--- config.mk ---
export PLATFORM = ihp-sg13g2
export DESIGN_NAME = nt_node_activity_monitor
export DESIGN_NICKNAME = d
export VERILOG_FILES = /design/src/rtl/nt_node_pkg.sv /design/src/rtl/nt_node_sat_cnt.sv /design/src/rtl/nt_node_activity_monitor.sv
export SDC_FILE = /design/constraint.sdc
export NUM_CORES = 1
export LEC_CHECK = 0
export ABC_AREA = 1
export BUFFER_PORTS_ARGS = -buffer_cell sg13g2_buf_2
export CAP_MARGIN = 30
export CORE_ASPECT_RATIO = 1.1
export CORE_MARGIN = 20
export CORE_UTILIZATION = 31
export DETAILED_ROUTE_END_ITERATION = 10
export GPL_TIMING_DRIVEN = 0
export PLACE_DENSITY = 0.57
export SETUP_SLACK_MARGIN = 0.5
export SLEW_MARGIN = 25
export SYNTH_ARGS = -nofsm -noshare
export SYNTH_HDL_FRONTEND = slang
export SYNTH_HIERARCHICAL = 1
export SYNTH_SLANG_ARGS = --single-unit
--- constraint.sdc ---
create_clock -name I1470 -period 2.55 [get_ports I1470]
set_clock_uncertainty 0.15 [all_clocks]
set_input_delay 0.51 -clock I1470 [delete_from_list [all_inputs] [get_ports I1470]]
set_output_delay 0.51 -clock I1470 [all_outputs]
set_load 0.01 [all_outputs]
--- src/rtl/nt_node_pkg.sv ---
// rtl/nt_node_pkg.sv - shared FSM state and count-mode encodings for the node activity monitor
package nt_node_pkg;

    typedef enum logic [1:0] {
        ST_IDLE  = 2'd0,
        ST_COUNT = 2'd1,
        ST_DONE  = 2'd2
    } state_t;

    typedef enum logic {
        MODE_TOGGLE = 1'b0,
        MODE_LEVEL  = 1'b1
    } mode_t;

endpackage

--- src/rtl/nt_node_sat_cnt.sv ---
// rtl/nt_node_sat_cnt.sv - per-channel event select and saturating counter
module nt_node_sat_cnt
    import nt_node_pkg::*;
#(
    parameter int CW = 16
) (
    input  logic          clk,
    input  logic          rst,
    input  logic          clr,
    input  logic          en,
    input  logic          mode,
    input  logic          node,
    input  logic          node_q,
    output logic [CW-1:0] cnt
);

    logic evt;

    always_comb begin
        evt = (mode == MODE_LEVEL) ? node : (node ^ node_q);
    end

    // Holds at all-ones instead of wrapping back to zero.
    always_ff @(posedge clk) begin
        if (rst || clr) begin
            cnt <= '0;
        end else if (en && evt && (cnt != {CW{1'b1}})) begin
            cnt <= cnt + CW'(1);
        end
    end

endmodule

--- src/rtl/nt_node_activity_monitor.sv ---
// rtl/nt_node_activity_monitor.sv - windowed per-node toggle/level activity counter with rarity flags
module nt_node_activity_monitor
    import nt_node_pkg::*;
#(
    parameter int NCH = 8,
    parameter int CW  = 16,
    parameter int WW  = 16
) (
    input  logic               I1470,
    input  logic               I1477,
    input  logic [NCH-1:0]     node_i,
    input  logic               start_i,
    input  logic               mode_i,
    input  logic [WW-1:0]      win_len_i,
    input  logic [CW-1:0]      thresh_i,
    output logic               busy_o,
    output logic               done_o,
    output logic [NCH*CW-1:0]  count_o,
    output logic [NCH-1:0]     rare_o,
    output logic               any_rare_o
);

    state_t              state;
    state_t              state_nxt;
    logic [NCH-1:0]      node_q;
    mode_t               mode_q;
    logic [CW-1:0]       thresh_q;
    logic [WW-1:0]       rem;
    logic                start_acc;
    logic                cnt_en;
    logic [NCH*CW-1:0]   work;
    logic [NCH*CW-1:0]   res_q;
    logic [NCH-1:0]      rare_live;
    logic [NCH-1:0]      rare_q;
    logic [NCH-1:0]      rare_sel;

    always_comb begin
        start_acc = (state == ST_IDLE) && start_i;
        cnt_en    = (state == ST_COUNT);
    end

    always_ff @(posedge I1470) begin
        if (I1477) begin
            state <= ST_IDLE;
        end else begin
            state <= state_nxt;
        end
    end

    always_comb begin
        state_nxt = state;
        case (state)
            ST_IDLE: begin
                if (start_i) begin
                    state_nxt = (win_len_i == '0) ? ST_DONE : ST_COUNT;
                end
            end
            ST_COUNT: begin
                if (rem == WW'(1)) begin
                    state_nxt = ST_DONE;
                end
            end
            ST_DONE:  state_nxt = ST_IDLE;
            default:  state_nxt = ST_IDLE;
        endcase
    end

    // Window parameters are captured only when a start is accepted.
    always_ff @(posedge I1470) begin
        if (I1477) begin
            node_q   <= '0;
            mode_q   <= MODE_TOGGLE;
            thresh_q <= '0;
            rem      <= '0;
            res_q    <= '0;
            rare_q   <= '0;
        end else begin
            node_q <= node_i;
            if (start_acc) begin
                mode_q   <= mode_t'(mode_i);
                thresh_q <= thresh_i;
                rem      <= win_len_i;
            end else if (state == ST_COUNT) begin
                rem <= rem - WW'(1);
            end
            if (state == ST_DONE) begin
                res_q  <= work;
                rare_q <= rare_live;
            end
        end
    end

    for (genvar g = 0; g < NCH; g++) begin : g_ch
        nt_node_sat_cnt #(
            .CW (CW)
        ) u_cnt (
            .clk    (I1470),
            .rst    (I1477),
            .clr    (start_acc),
            .en     (cnt_en),
            .mode   (mode_q),
            .node   (node_i[g]),
            .node_q (node_q[g]),
            .cnt    (work[g*CW +: CW])
        );

        always_comb begin
            rare_live[g] = (work[g*CW +: CW] < thresh_q);
        end
    end

    // The DONE cycle presents the fresh result directly so done_o and the data line up.
    always_comb begin
        busy_o     = (state == ST_COUNT);
        done_o     = (state == ST_DONE);
        count_o    = (state == ST_DONE) ? work : res_q;
        rare_sel   = (state == ST_DONE) ? rare_live : rare_q;
        rare_o     = rare_sel;
        any_rare_o = |rare_sel;
    end

endmodule

==> results_tabular.tex <==
\begin{tabular}{lr}
\hline
Metric & Value \\
\hline
\multicolumn{2}{l}{\textbf{Run status}} \\
\quad Outcome & complete, but fails checks \\
\quad Failing checks & negative setup slack \\
\multicolumn{2}{l}{\textbf{Worst hold path}} \\
\quad Hold Path Cell Cnt & 2 \\
\quad Hold crit path type & reg -> reg \\
\quad HP Start & res\_q[43]\$\_SDFF\_PP0\_ \\
\multicolumn{2}{l}{\textbf{Routing}} \\
\quad 1st-iter DRT viols & approximately 1100 \\
\quad Total via count after detailed routing & about 18000 \\
\quad Final routed DRC violation total & 0 \\
\quad Amount of wire on Metal3 after detailed routing & $\sim$47 mm \\
\quad DRT Wirelength & approximately 95 mm \\
\quad Via-to-Cell Ratio & $\sim$5.5 \\
\quad Routed Antenna Nets & 0 \\
\quad First-pass DRT Iterations & 5 \\
\quad Metal2 wire length & roughly 44 mm \\
\quad Metal4 routed WL & just over 4 mm \\
\quad WL/cell & about 29 um \\
\multicolumn{2}{l}{\textbf{Global routing}} \\
\quad GRT Overall Usage & 0.08635 \\
\quad Number of antenna violations at the first check in global routing & 0 \\
\quad Overall overflow remaining after global route & 0 \\
\quad Vias in the first global route & approximately 17000 \\
\quad First-pass GRT wire length & approximately 130 mm \\
\quad Maximum number of pins on one net before global-route repair & 9 \\
\multicolumn{2}{l}{\textbf{Placement}} \\
\quad Post-detailed-placement half-perimeter wirelength & approximately 71 mm \\
\quad Buffers added on ports & 182 \\
\quad Last weighted congestion value of the routability-driven placer & $\sim$0.53 \\
\quad Setup slack after placement & -0.5767 ns \\
\multicolumn{2}{l}{\textbf{Synthesis}} \\
\quad Distinct cells, synth & 32 \\
\quad Proportion of synthesized chip area in sequential cells & 0.4435 \\
\quad List of most frequent post-synthesis cells & nand2\_1, dfrbpq\_1, a21oi\_1, nand3\_1, inv\_1 \\
\quad Number of flip-flops and latches in the synthesized netlist & between 300 and 400 \\
\quad Area of the mapped netlist & 33910 sq um \\
\quad Yosys warning count & 11 \\
\quad Flip-flop cell with the highest count after synthesis & dfrbpq\_1 \\
\quad Syn\_area\_per\_cell & approximately 14 sq um \\
\quad Most frequent cell after synthesis & nand2\_1 \\
\quad Cell type contributing the most total cell area after synthesis & dfrbpq\_1 \\
\quad Most area-consuming cells after synthesis & dfrbpq\_1, nand2\_1, a21oi\_1, nand3\_1, nor2\_2 \\
\quad Gate count of the mapped netlist & around 2400 \\
\quad Share of Yosys cell area claimed by the top area cell type & 0.4435 \\
\multicolumn{2}{l}{\textbf{Floorplan}} \\
\quad Die Outline Area & 137500 sq um \\
\quad Num tapcells & 0 \\
\quad Chip width & between 300 and 400 um \\
\quad Core ar. & approximately 110000 sq um \\
\quad Total number of placement rows & between 90 and 100 \\
\quad Overall die height & between 300 and 400 um \\
\quad \# IOs & $\sim$180 \\
\quad Initial Utilization & 0.3131 \\
\multicolumn{2}{l}{\textbf{Clock tree}} \\
\quad Worst-skew pair later-pin latency & roughly 0.28 ns \\
\quad Buffer levels on the longest clock path & 3 \\
\quad Root cell of the clock tree & buf\_16 \\
\quad Clock slew at the register clock pins of the worst setup and hold paths & roughly 0.030 ns \\
\quad Inserted Clock Buffers & 48 \\
\quad CTS H-Tree Depth & 3 \\
\quad TritonCTS clock tree & built \\
\quad Clock sink total & about 310 \\
\multicolumn{2}{l}{\textbf{Pwr}} \\
\quad Leak pwr & roughly 4.1 uW \\
\quad Power density normalized to cell area & 278.3 nW/um\^{}2 \\
\quad Maximum VDD drop & 8.101 mV \\
\multicolumn{2}{l}{\textbf{Layout}} \\
\quad Final antenna diode count & 0 \\
\quad Proportion of layout cells with a drive suffix above 1 & 0.2757 \\
\quad Area growth from synthesis to layout & 37.91\% \\
\quad Final layout net count & around 3400 \\
\multicolumn{2}{l}{\textbf{Critical path}} \\
\quad Startpoint of the most critical setup path & thresh\_q[11]\$\_SDFFE\_PP0P\_ \\
\quad Required @ worst endpoint & approximately 2.6 ns \\
\quad Number of cells traversed by the worst register-to-register path & 30 \\
\quad Kind of end point of the critical path & flop \\
\quad Crit path max-delay cell type & dfrbpq\_2 \\
\quad Cell repeated most along the worst path & buf\_1 \\
\quad Kind of launch point of the worst setup path & flop \\
\quad Highest fanout seen on the critical path & 2 \\
\quad Startpoint of the worst-slack reg-to-reg timing path & thresh\_q[11]\$\_SDFFE\_PP0P\_ \\
\quad Data arrival at the endpoint of the critical path & around 2.6 ns \\
\quad R2r setup slk & -0.04 ns \\
\quad Longest individual stage delay on the worst path & roughly 0.18 ns \\
\quad Classification of the worst setup path & reg -> reg \\
\multicolumn{2}{l}{\textbf{Timing}} \\
\quad Max-slew headroom & 0.8501 \\
\quad Ratio of final minimum period to clock period & 1.015 \\
\quad Final setup slack of the worst path & -0.03946 ns \\
\quad RSZ-0062 raised after global routing & yes \\
\quad Sum of negative setup slack & -0.03946 ns \\
\quad Final setup vio count & 1 \\
\quad Final hold vios & 0 \\
\quad Min cycle time layout & about 2.6 ns \\
\quad Max-fanout violation count & 0 \\
\quad Fmax & just under 400 MHz \\
\quad Slew at the pin closest to its max-slew limit & roughly 0.38 ns \\
\quad Max Slew Vio Count & 0 \\
\multicolumn{2}{l}{\textbf{Job}} \\
\quad Max-cap check violation count & 0 \\
\hline
\end{tabular}
## flip-flops by register name (all words and copies together) (netlist names)
signal / count
g_ch.u_cnt/cnt: 128
res_q: 128
rem: 16
thresh_q: 16
node_q: 8
rare_q: 8
state: 2
mode_q: 1
## worst paths after layout
kind | endpoint
hold / removal | res_q[43]$_SDFF_PP0_
setup / recovery | rare_q[2]$_SDFF_PP0_
hold reg to reg | res_q[43]$_SDFF_PP0_
setup reg to reg | rare_q[2]$_SDFF_PP0_
## final cells by class
| type | count | area, sq um |
|---|---|---|
| fillers | 6697 | 61540 |
| multi-input cells | 1816 | 17100 |
| flip-flops and latches | 307 | 15100 |
| repair buffers | 555 | 6590 |
| clock buffers | 50 | 2268 |
| tie cells | 307 | 2228 |
| plain buffers | 119 | 2223 |
| inverters | 186 | 1261 |
## cell usage in the layout (no fill, tap or decap), types with 7 or more instances in the layout
master	n
a21o_1	10
a21oi_1	227
a21oi_2	14
a22oi_1	49
buf_1	283
buf_16	101
buf_2	225
buf_4	34
buf_8	81
dfrbpq_1	272
dfrbpq_2	35
inv_1	147
inv_2	18
inv_4	7
inv_8	14
nand2_1	519
nand2_2	197
nand2b_1	48
nand3_1	166
nand4_1	20
nor2_1	137
nor2_2	148
nor2b_1	25
nor3_1	13
nor3_2	31
nor4_1	13
nor4_2	8
o21ai_1	78
tiehi	307
xnor2_1	93
## power by group
group,internal (uW),switching (uW)
registers,6720,127
logic,767,990
clock network,2850,1550
## logic make-up (layout without fill, tap and decap cells)
group | after synthesis | after routing | share of synthesized area
AOI/OAI and AO/OA | 381 | 381 | 0.1064
xor gates and xnor gates | 96 | 96 | 0.04109
buffers and inverters | 305 | 910 | 0.07261
DFF | 307 | 307 | 0.4435
other | 9 | 307 | 0.001926
and+or+nand+nor | 1339 | 1339 | 0.3345
## through the flow
step                        util  instances  hold slack (ns)  total power [uW]  cell area [sq um]
after floorplan                -       2735           0.1312              7710              36080
after global placement    0.3483       2917           0.1414              8104              37730
after detailed placement  0.3565       3039           0.1432              8197              38610
after CTS                 0.3987       3142           0.1500             12810              43180
after global routing      0.4318       3340           0.1574             13380              46770
final                     0.4318       3340           0.1467             13010              46770
## timing repair
item / 4_1_cts / 5_1_grt
endpoints found under the setup margin: 374 / 352
pin swaps: 26 / 81
hold buffers: 0 / 0
gates cloned: 0 / 0
gates resized for setup: 313 / 305
setup buffers: 53 / 198
## critical path, delay by kind of cell (launching register included)
family                 cells  cell delay [ns]
and+or+nand+nor            7             0.58
DFF                        1             0.18
buffers and inverters     22             1.48
AOI/OAI and AO/OA          1             0.05
## routing by layer
layer   GRT usage  up-vias  part of all wire
Metal1          -     9630                 -
Metal5          0        -           0.00027
Metal4   0.002767        3             0.043
Metal2     0.1862     8102              0.46
Metal3     0.1587      472              0.49
Power figures use the tool's default switching activity.
